### src/rtl/center_of_mass_divider.sv
// Per-frame centre-of-mass divider: one shared bit-serial restoring divider computes x/y centres in turn.
// Latency 2*WIDTH+2 cycles start->centerValid (2 for a low-mass frame); start while busy is dropped.
module center_of_mass_divider #(
  parameter int WIDTH    = 32,
  parameter int MIN_MASS = 1,
  parameter int X_MAX    = 639,
  parameter int Y_MAX    = 479
) (
  input  logic             clk,
  input  logic             reset,
  input  logic             start,
  input  logic [WIDTH-1:0] xTop,
  input  logic [WIDTH-1:0] yTop,
  input  logic [WIDTH-1:0] colorTotal,
  output logic [9:0]       xCenter,
  output logic [9:0]       yCenter,
  output logic             centerValid,
  output logic             noTarget,
  output logic             busy
);

  localparam int             CW      = $clog2(WIDTH);
  localparam logic [CW-1:0]  CNT_MAX = CW'(WIDTH - 1);
  localparam logic [WIDTH-1:0] MIN_W  = WIDTH'(MIN_MASS);
  localparam logic [WIDTH-1:0] XMAX_W = WIDTH'(X_MAX);
  localparam logic [WIDTH-1:0] YMAX_W = WIDTH'(Y_MAX);

  typedef enum logic [2:0] {IDLE, DIV_X, DIV_Y, DONE, SKIP} state_t;

  state_t           state_q, state_d;
  logic [WIDTH-1:0] xtop_q, xtop_d, ytop_q, ytop_d, div_q, div_d;
  logic [WIDTH-1:0] rem_q, rem_d, quo_q, quo_d, qx_q, qx_d;
  logic [CW-1:0]    cnt_q, cnt_d;
  logic [9:0]       xcen_q, xcen_d, ycen_q, ycen_d;
  logic             valid_q, valid_d, notgt_q, notgt_d;

  logic             last_bit, div_bit, ge;
  logic [WIDTH:0]   rem_shift;
  logic [WIDTH-1:0] rem_sub, quo_next;

  assign last_bit = (cnt_q == '0);

  always_ff @(posedge clk) begin
    if (reset) state_q <= IDLE;
    else       state_q <= state_d;
  end

  always_comb begin
    state_d = state_q;
    case (state_q)
      IDLE:    if (start) state_d = (colorTotal < MIN_W) ? SKIP : DIV_X;
      DIV_X:   if (last_bit) state_d = DIV_Y;
      DIV_Y:   if (last_bit) state_d = DONE;
      DONE:    state_d = IDLE;
      SKIP:    state_d = IDLE;
      default: state_d = IDLE;
    endcase
  end

  // One restoring step; the compare is WIDTH+1 bits wide so a remainder with its MSB set cannot overflow.
  always_comb begin
    div_bit   = (state_q == DIV_Y) ? ytop_q[cnt_q] : xtop_q[cnt_q];
    rem_shift = {rem_q, div_bit};
    ge        = (rem_shift >= {1'b0, div_q});
    rem_sub   = rem_shift[WIDTH-1:0] - div_q;
    quo_next  = quo_q;
    quo_next[cnt_q] = ge;
  end

  always_comb begin
    xtop_d  = xtop_q;
    ytop_d  = ytop_q;
    div_d   = div_q;
    rem_d   = rem_q;
    quo_d   = quo_q;
    qx_d    = qx_q;
    cnt_d   = cnt_q;
    xcen_d  = xcen_q;
    ycen_d  = ycen_q;
    notgt_d = notgt_q;
    valid_d = 1'b0;
    case (state_q)
      IDLE: begin
        if (start) begin
          xtop_d = xTop;
          ytop_d = yTop;
          div_d  = colorTotal;
          cnt_d  = CNT_MAX;
          rem_d  = '0;
          quo_d  = '0;
        end
      end
      DIV_X, DIV_Y: begin
        rem_d = ge ? rem_sub : rem_shift[WIDTH-1:0];
        quo_d = quo_next;
        cnt_d = cnt_q - CW'(1);
        if (state_q == DIV_X && last_bit) begin
          qx_d  = quo_next;
          rem_d = '0;
          quo_d = '0;
          cnt_d = CNT_MAX;
        end
      end
      DONE: begin
        xcen_d  = (qx_q  > XMAX_W) ? XMAX_W[9:0] : qx_q[9:0];
        ycen_d  = (quo_q > YMAX_W) ? YMAX_W[9:0] : quo_q[9:0];
        notgt_d = 1'b0;
        valid_d = 1'b1;
      end
      SKIP: begin
        notgt_d = 1'b1;
        valid_d = 1'b1;
      end
      default: ;
    endcase
  end

  always_ff @(posedge clk) begin
    if (reset) begin
      xtop_q  <= '0;
      ytop_q  <= '0;
      div_q   <= '0;
      rem_q   <= '0;
      quo_q   <= '0;
      qx_q    <= '0;
      cnt_q   <= '0;
      xcen_q  <= '0;
      ycen_q  <= '0;
      notgt_q <= 1'b1;
      valid_q <= 1'b0;
    end else begin
      xtop_q  <= xtop_d;
      ytop_q  <= ytop_d;
      div_q   <= div_d;
      rem_q   <= rem_d;
      quo_q   <= quo_d;
      qx_q    <= qx_d;
      cnt_q   <= cnt_d;
      xcen_q  <= xcen_d;
      ycen_q  <= ycen_d;
      notgt_q <= notgt_d;
      valid_q <= valid_d;
    end
  end

  always_comb begin
    busy        = (state_q != IDLE);
    xCenter     = xcen_q;
    yCenter     = ycen_q;
    noTarget    = notgt_q;
    centerValid = valid_q;
  end

endmodule

### config.mk
export PLATFORM = asap7
export DESIGN_NAME = center_of_mass_divider
export DESIGN_NICKNAME = d
export VERILOG_FILES = /design/src/rtl/center_of_mass_divider.sv
export SDC_FILE = /design/constraint.sdc
export NUM_CORES = 1
export LEC_CHECK = 0
export BUFFER_PORTS_ARGS = -buffer_cell BUFx2_ASAP7_75t_R
export CAP_MARGIN = 0
export CORE_ASPECT_RATIO = 1.2
export CORE_MARGIN = 1
export CORE_UTILIZATION = 50
export CORNER = TC
export DETAILED_ROUTE_END_ITERATION = 12
export PLACE_DENSITY = 0.7
export SLEW_MARGIN = 30
export SYNTH_ARGS = -nofsm -noshare
export SYNTH_HDL_FRONTEND = slang
export SYNTH_SLANG_ARGS = --single-unit
### constraint.sdc
# times in ps, capacitances in fF
create_clock -name clk -period 715 [get_ports clk]
set_input_delay 71.5 -clock clk [delete_from_list [all_inputs] [get_ports clk]]
set_output_delay 71.5 -clock clk [all_outputs]
set_load 2 [all_outputs]
# Yosys cells after proc, flatten, opt, wreduce, memory -nomap -nowiden
# Cells that the tools add are included.
word_totals:
  output_inout_bits: 23
  in_bits: 99
  elab_cells: 66
  register_bits: 222
op_classes:
  add_sub_neg: 2
  muxes: 26
  reduce_logical: 13
  n_eq_ne: 7
  magnitude_cmp: 6
op_table:
  columns: ["op", "n"]
  rows:
  - ["$mux W32", 4]
  - ["$pmux W32 S2", 2]
  - ["$ge A33 B32 Y1", 1]
  - ["$bwmux W32", 1]
  - ["$gt A32 B10 Y1 const B", 1]
  - ["$gt A32 B9 Y1 const B", 1]
  - ["$lt A32 B1 Y1 const B", 1]
  - ["$sub A32 B32 Y32", 1]
  - ["$mux W10", 2]
  - ["$mux W3", 4]
  - ["$bmux W1 S5", 2]
  - ["$mux W5", 2]
  - ["$pmux W5 S2", 1]
  - ["$pmux W3 S3", 1]
  - ["$eq A3 B2 Y1 const B", 2]
  - ["$lt A5 B6 Y1 const B", 1]
  - ["$ne A2 B2 Y1 const B", 3]
  - ["$reduce_and A2 Y1", 3]
  - ["$demux W1 S5", 1]
  - ["$ge A5 B1 Y1 const B", 1]
  - ["$logic_not A5 Y1", 1]
  - ["$mux W1", 5]
  - ["$sub A5 B1 Y5 const B", 1]
  - ["$reduce_bool A2 Y1", 2]
  - ["8 further kinds", 10]

# Longest topological paths before layout
# Gate-level depths: netlist of the first run.
depth:
  ltp_word: 7
  ltp_mapped: 21
  mapped_depth_nobuf: 19

# Worst setup path before layout of the first run
# Ideal clock, no wire load.
synth_path:
  kind: "reg2reg"
  from: "reg cnt_q[1]"
  to: "reg rem_q[30]"
  setup_ps: 6.3
  path_stages_with_launch: 22
  synth_period_minus_slack_ps: 648.6
  t_arrival_ps: 642.3
  path_buffers: 3
  slack_ps: 66.4
  required_ps: 708.7
  cell_sequence: "DFFHQNx1 > BUFx4f > BUFx4f > BUFx2 > NAND2x1 > OA211x2 > AO221x1 > AOI22x1 > AOI22x1 > OR2x2 > FAx1 > INVx1 > MAJx2 > MAJx2 > AO221x1 > AO21x1 > OA211x2 > OR2x2 > OR4x1 > AND5x1 > OR3x1 > AO32x1"
synth_between:
  elab_chain_cells: 7
  word_cells_on_any_way: 12
  cone_classes: "add/sub: 1; order compare: 1; mux: 8; reduce/logical: 2"
synth_lines:
  columns: ["item", "line_no", "source"]
  rows:
  - ["start: declaration", "33", "logic [CW-1:0] cnt_q, cnt_d;"]
  - ["start signal: assignment", "138", "cnt_q <= cnt_d;"]
  - ["$bmux W1 S5", "62", "div_bit = (state_q == DIV_Y) ? ytop_q[cnt_q] : xtop_q[cnt_q];"]
  - ["$mux W1 (implied by the code)", "62", null]
  - ["$mux W1", "62", null]
  - ["$sub A32 B32 Y32 / $ge A33 B32 Y1 (equally long branches)", "65, 64", null]
  - ["$mux W32", "94", "rem_d = ge ? rem_sub : rem_shift[WIDTH-1:0];"]
  - ["$mux W32 (*)", "97", "if (state_q == DIV_X && last_bit) begin"]
  - ["$pmux W32 S2 (*)", "82", "case (state_q)"]
  - ["end signal: assignment", "135", "rem_q <= rem_d;"]
  - ["end: declaration", "32", "logic [WIDTH-1:0] rem_q, rem_d, quo_q, quo_d, qx_q, qx_d;"]
# Mark *: on every way between the ends. The rest lies on a longest branch, timed or not. The select of a mux whose other input is x is not followed.
# A chain may end at the register's enable or synchronous reset.

# Final worst setup path of the first run
# Same ends and word-level chain as after synthesis.

==> results of run 1 <==
## report_power, final
part | switching [uW] | internal (uW)
clock network | 131 | 180
logic | 859 | 776
registers | 104 | 522
## per-layer routing
metal,vias up,part of all wire,global-route usage
M1,5694,-,-
M6,0,0,0
M2,7757,0.40,0.249
M3,721,0.49,0.214
M5,0,0.029,0.0246
M7,-,0,0
M4,104,0.084,0.0192
## timing repair
item                                   CTS  global route
setup buffers                            0             0
endpoints found under the hold margin   91             5
hold buffers                            91             5
## worst max-delay path by stage
stage	to	slack (ps)	cells past startpoint
2_1_floorplan	rem_q[30]$_SDFFE_PP0P_	66	21
3_3_place_gp	rem_q[30]$_SDFFE_PP0P_	49	20
3_5_place_dp	rem_q[30]$_SDFFE_PP0P_	39	20
4_1_cts	rem_q[30]$_SDFFE_PP0P_	31	20
5_1_grt	rem_q[30]$_SDFFE_PP0P_	10	20
6_report	rem_q[30]$_SDFFE_PP0P_	25	20
## state kept, by name, summed over array words and instances, names as in the netlist
| name | flops |
|---|---|
| div_q | 32 |
| quo_q | 32 |
| qx_q | 32 |
| rem_q | 32 |
| xtop_q | 32 |
| ytop_q | 32 |
| xCenter | 10 |
| yCenter | 9 |
| cnt_q | 5 |
| state_q | 3 |
| centerValid | 1 |
| noTarget | 1 |
## cell families (layout without fill, tap and decap cells)
kind of cell,after synthesis,in the layout,share of synthesized area
fa+ha+maj,23,23,0.0164
simple gates,513,513,0.246
buf+inv,249,427,0.0751
xor+xnor,43,43,0.0366
other cells,1,1,0.000232
compound gates,480,480,0.284
flops,221,221,0.342
## layout make-up
| cell class | instances | area, sq um | area share |
|---|---|---|---|
| flip-flops and latches | 221 | 64.5 | 0.306 |
| tie cells | 1 | 0.0437 | 0.000208 |
| repair buffers | 238 | 18.5 | 0.0877 |
| multi-input cells | 1059 | 110 | 0.522 |
| well taps | 156 | 4.55 | 0.0216 |
| inverters | 141 | 6.20 | 0.0294 |
| clock buffers | 48 | 7.00 | 0.0332 |
## critical path: stages, from the launching register on
cell and delay, ps:
DFFHQNx2 77, BUFx6f 40, NAND2x1 12, OA211x2 36, OA211x2 32, OA21x2 25
NOR2x1 14, AOI22x1 17, OR2x2 29, FAx1 29, INVx1 17, MAJx2 30
MAJx2 31, AO221x1 38, AO21x1 37, OA211x2 47, OR2x2 31, OR4x1 38
AND5x1 26, OR3x1 29, AO32x1 32
## per-stage QoR
step           power [uW]  hold WS [ps]  setup slack (ps)
5_1_grt              2660          8.67              10.3
2_1_floorplan        2080          65.7              66.4
3_5_place_dp         2240          67.4              39.5
4_1_cts              2560         0.308              31.1
6_report             2570          18.1              25.1
3_3_place_gp         2230          66.2              48.5
## Yosys cell counts (all sizes together)
master / count / share of area
AND2: 86 / 0.040
XOR2: 2 / 0.0017
OR2: 43 / 0.020
XNOR2: 41 / 0.035
OA33: 2 / 0.0015
OAI21: 29 / 0.018
AOI211: 3 / 0.0028
OA21: 63 / 0.034
AO221: 21 / 0.016
TIELO: 1 / 0.00023
MAJ: 22 / 0.015
OA211: 172 / 0.11
AOI21: 7 / 0.0043
AND5: 4 / 0.0025
NOR3: 4 / 0.0034
AO31: 5 / 0.0062
OR4: 17 / 0.0092
NOR2: 82 / 0.038
AND3: 33 / 0.016
AO22: 4 / 0.0028
FA: 1 / 0.0011
AOI22: 4 / 0.0031
AO21: 126 / 0.058
AND4: 23 / 0.012
NAND2: 153 / 0.071
AO211: 4 / 0.0049
NAND3: 3 / 0.0026
OAI22: 4 / 0.0031
AO32: 34 / 0.021
INV: 141 / 0.033
OA22: 2 / 0.0015
OR3: 60 / 0.028
OR5: 5 / 0.0031
BUF: 108 / 0.042
DFFHQN: 221 / 0.34
==> results.md, run 1 <==
- Commonest non-fill, non-tap cell in the layout: BUFx2
- Die area: 459 sq um
- Placed cells: 1717
- Final nets: 1788
- M2 WL: ~1600 microns
- Total track usage: 0.104
- Terminus of the critical flop-to-flop path: rem_q[30]$_SDFFE_PP0P_
- Top Ports: between 100 and 150
- Site Rows: 78
- DRC violations left: 0
- Cell depth of the worst hold path: 3
- Post-Route WL: approximately 4100 microns
- Largest net degree at the start of global routing: 160
- TritonCTS clock tree: done
- Post-CTS Resized: 0
- Max-slew headroom: 0.0689
- Gpl congestion: 0.579
- Static leakage: 0.199 uW
- Die Y: roughly 23 microns
- Cell area after layout: 211 sq um
- Post-route ant nets: 0
- Type of the worst setup path: flip-flop to flip-flop
- Post-synthesis cell count: 1530
- Most frequent cells in the layout: 227 x BUFx2, 220 x DFFHQNx1, 172 x OA211x2
- CP startpoint: cnt_q[1]$_SDFFE_PP0P_
- Worst hold path class: input pin to flip-flop
- Max-Cap Viols: 0
- Vias in the first global route: 13100
- Non-Filler Instances: about 1900
- Fill count: a little under 2000
- Synthesized area: 189 sq um
- Hold endpoint: ytop_q[15]$_SDFFE_PP0P_
- CP Capture Type: flip-flop
- Count of cell types in the netlist: 38
- Accumulated negative setup slack: 0 ps
- M4 routed WL: 343 microns
- Final-report hold violation count: 0
- Per-cell routed wire length: between 2 and 2.5 microns
- Synthesized flop and latch total: ~220
- ANT cells: 0
- Max Buffers Root-to-Sink: 3
- Port-buffer cells: 120
- Routed wire length on M3: 1970 microns
- Crit path DAT: a little under 800 ps
- Synth Net Count: 1630
- Power Density: 12200 mW/mm^2
- Layout overhead on the synthesized area: 11.7%
- Register area share after synthesis: 0.342
- DR iter-0 viols: 408
- H-tree levels: 1
- Fin util: 0.567
- Chip Width: around 20 microns
- Hold_sp: yTop[15]
- First-pass GRT wire length: roughly 6400 microns
- Critical-path maximum fanout: 34
- Worst-Skew Late Latency: 102 ps
- Core area: 372 sq um
- Reg clk slew, reported paths: 17 ps
- Reg-to-reg slack, setup: 25 ps
- GRT overflow: 0
- Outcome: completed
- Reg-to-reg startpoint: cnt_q[1]$_SDFFE_PP0P_
- Clock sink total: about 220
- Final Skew: 7.79 ps
- Yosys warns: 1
- RSZ-0062 raised after global routing: false
- DP HPWL: 2780 microns
- Slew @ Worst Pin: a little under 300 ps
- Final-report setup violation count: 0
- Initial Util: 0.507
- Mean Syn Cell Area: 0.123 sq um
- WP data required: slightly above 800 ps
- DR vias: 14300
- Total CTS buffers: 26
- F_max: 1450 MHz
- Final Max Slew Viols: 0
- Type of origin of the critical path: flip-flop
- Worst Reg-to-Reg Cells: 20
- First-pass DRT Iterations: 4
- Final worst path period share: 0.965
- Worst vdd ir: 5950 uV
- Placed cell area: 196 sq um
- Final Critical Period: 690 ps
- CTS Root Buffer Type: BUFx4
- Via density per instance: between 7 and 8
- Layout cell share with drive strength beyond 1: 0.428
(Power assumes the default switching activity.)
==> run 2, diff against run 1 <==
--- a/config.mk
+++ b/config.mk
@@ -13,6 +13,7 @@
 export CORNER = TC
 export DETAILED_ROUTE_END_ITERATION = 12
 export PLACE_DENSITY = 0.7
+export RECOVER_POWER = 25
 export SLEW_MARGIN = 30
 export SYNTH_ARGS = -nofsm -noshare
 export SYNTH_HDL_FRONTEND = slang
==> results.md, run 2 (synthesized netlist as in run 1, its figures left out) <==
- Outcome: finished with violations
- Failing checks: slew limit
- Per-cell routed wire length: 2.18 microns (about the same)
- Grt M4 use: 0.0192 (unchanged)
- Gpl congestion: 0.579 (unchanged)
- Critical-path maximum fanout: 34 (unchanged)
- Post-Route WL: 4060 microns (about the same)
- Chip Width: 19.7 microns (unchanged)
- DR iter-0 viols: 384 (-5.9%)
- Slew @ Worst Pin: 563 ps (+265 ps)
- Post-Place Setup Slack: 39.5 ps (unchanged)
- Max-Cap Viols: 0 (unchanged)
- DR vias: 14300 (+0.028%)
- Reg-to-reg slack, setup: 24 ps (about the same)
- Worst hold path class: input pin to flip-flop
- Total track usage: 0.104 (unchanged)
- Static leakage: 0.199 uW (-0.23%)
- DRC violations left: 0 (unchanged)
- Cell depth of the worst hold path: 3 (unchanged)
- Site Rows: 78 (unchanged)
- Reg clk slew, reported paths: 17 ps (about the same)
- Total CTS buffers: 26 (unchanged)
- CP cell instances: BUFx6f > NAND2x1 > OA211x2 > OA211x2 > OA21x2 > NOR2x1 > AOI22x1 > OR2x2 > FAx1 > INVx1 > MAJx2 > MAJx2 > AO221x1 > AO21x1 > OA211x2 > OR2x2 > OR4x1 > AND5x1 > OR3x1 > AO32x1
- Top Family by Delay on Critical Path: compound AO/OA/AOI/OAI gates
- Most used cell along the critical path: OA211x2
- Max-slew headroom: -0.758 (-0.827)
- Hold endpoint: ytop_q[15]$_SDFFE_PP0P_
- GRT busiest layer: M2
- Layout overhead on the synthesized area: 11.6%
- Final Critical Period: 691 ps (+0.676 ps)
- Clock sink total: 221 (unchanged)
- Critical path's slowest cell: DFFHQNx2
- Setup ws final: 24.4 ps (-0.676 ps)
- Total power: 2570 uW (about the same)
- M3 usage: 0.214 (unchanged)
- TritonCTS clock tree: done
- Hold_sp: yTop[15]
- First-pass DRT Iterations: 4 (unchanged)
- Final-report setup violation count: 0 (unchanged)
- Routed wire length on M3: 1970 microns (+0.15%)
- Die Y: 23.3 microns (unchanged)
- H-tree levels: 1 (unchanged)
- CTS Root Buffer Type: BUFx4
- Initial Util: 0.507 (unchanged)
- M2 WL: 1620 microns (-0.67%)
- RSZ-0062 raised after global routing: false
- Vias in the first global route: 13100 (unchanged)
- Type of origin of the critical path: flip-flop
- Power Density: 12200 mW/mm^2 (+0.18%)
- F_max: 1450 MHz (about the same)
- Setup Buffers After CTS: 0 (unchanged)
- Final nets: 1788 (unchanged)
- Terminus of the critical flop-to-flop path: rem_q[30]$_SDFFE_PP0P_
- Worst-Skew Late Latency: 103 ps (about the same)
- Worst Reg-to-Reg Cells: 20 (unchanged)
- Layout cell share with drive strength beyond 1: 0.427 (-0.000585)
- WP data required: 807 ps (about the same)
- Largest net degree at the start of global routing: 160 (unchanged)
- DP HPWL: 2780 microns (unchanged)
- Accumulated negative setup slack: 0 ps (unchanged)
- Placed cells: 1717 (unchanged)
- Reg-to-reg startpoint: cnt_q[1]$_SDFFE_PP0P_
- Placed cell area: 196 sq um (unchanged)
- CP Capture Type: flip-flop
- CP peak stage delay: 77 ps (about the same)
- GRT overflow: 0 (unchanged)
- Worst vdd ir: 5960 uV (about the same)
- Worst path bufs/invs: 2 (unchanged)
- First-pass GRT wire length: 6370 microns (unchanged)
- Commonest non-fill, non-tap cell in the layout: BUFx2
- Non-Filler Instances: 1864 (unchanged)
- Top Ports: 122 (unchanged)
- Post-CTS Resized: 0 (unchanged)
- Crit path DAT: 783 ps (about the same)
- Final-report hold violation count: 0 (unchanged)
- M4 routed WL: 351 microns (+2.3%)
- Post-route ant nets: 0 (unchanged)
- Type of the worst setup path: flip-flop to flip-flop
- Most frequent cells in the layout: 229 x BUFx2, 220 x DFFHQNx1, 172 x OA211x2
- Port-buffer cells: 120 (unchanged)
- Final worst path period share: 0.966 (about the same)
- Die area: 459 sq um (unchanged)
- Final Skew: 7.72 ps (-0.0726 ps)
- Max Buffers Root-to-Sink: 3 (unchanged)
- Fill count: 1943 (+0.21%)
- ANT cells: 0 (unchanged)
- Core area: 372 sq um (unchanged)
- Final Max Slew Viols: 223 (+223)
- M2 Use GR: 0.249 (unchanged)
- Cell area after layout: 210 sq um (-0.11%)
- Via density per instance: 7.66 (about the same)
-- run 2: cell type report --
class	count	area (sq um)	area share
Multi-Input combinational cell	1059	110	0.523
Sequential cell	221	64.5	0.306
Timing Repair Buffer	238	18.3	0.0869
Clock buffer	48	7.00	0.0333
Inverter	141	6.17	0.0293
Tap cell	156	4.55	0.0216
Tie cell	1	0.0437	0.000208
-- run 2: timing repair --
item                       in CTS  in global routing
hold buffers                   91                  5
setup endpoints to repair       0                  0
hold endpoints to repair       91                  5
-- run 2: worst register-to-register path: stages (launching register included) --
cell and delay [ps]:
DFFHQNx2 77, BUFx6f 41, NAND2x1 21, OA211x2 36, OA211x2 32, OA21x2 25, NOR2x1 14, AOI22x1 17
OR2x2 30, FAx1 29, INVx1 17, MAJx2 30, MAJx2 31, AO221x1 38, AO21x1 38, OA211x2 48
OR2x2 32, OR4x1 39, AND5x1 26, OR3x1 30, AO32x1 32
-- run 2: routing by layer --
layer / up-vias / part of all wire
M7: - / 0
M6: 0 / 0
M5: 0 / 0.028
M4: 100 / 0.086
M3: 749 / 0.49
M2: 7737 / 0.40
M1: 5694 / -
-- run 2: worst max-delay path by stage --
stage / end / startpoint / slack, ps / depth (start not counted)
detailed placement: rem_q[30]$_SDFFE_PP0P_ / cnt_q[1]$_SDFFE_PP0P_ / 39 / 20
floorplan: rem_q[30]$_SDFFE_PP0P_ / cnt_q[1]$_SDFFE_PP0P_ / 66 / 21
global route: rem_q[30]$_SDFFE_PP0P_ / cnt_q[1]$_SDFFE_PP0P_ / 10 / 20
global placement: rem_q[30]$_SDFFE_PP0P_ / cnt_q[1]$_SDFFE_PP0P_ / 49 / 20
CTS: rem_q[30]$_SDFFE_PP0P_ / cnt_q[1]$_SDFFE_PP0P_ / 31 / 20
finish: rem_q[30]$_SDFFE_PP0P_ / cnt_q[1]$_SDFFE_PP0P_ / 24 / 20
-- run 2: power breakdown --
part / switching, uW / leakage [uW] / internal (uW)
registers: 104 / 0.0492 / 521
clock network: 131 / 0.00919 / 180
logic: 858 / 0.141 / 779
total: 1090 / 0.199 / 1480
-- run 2: per-stage QoR --
step | hold WS, ps | utilization
floorplan | 65.7 | -
global placement | 66.2 | 0.527
detailed placement | 67.4 | 0.527
CTS | 0.308 | 0.564
global route | 8.67 | 0.566
finish | 17.8 | 0.566
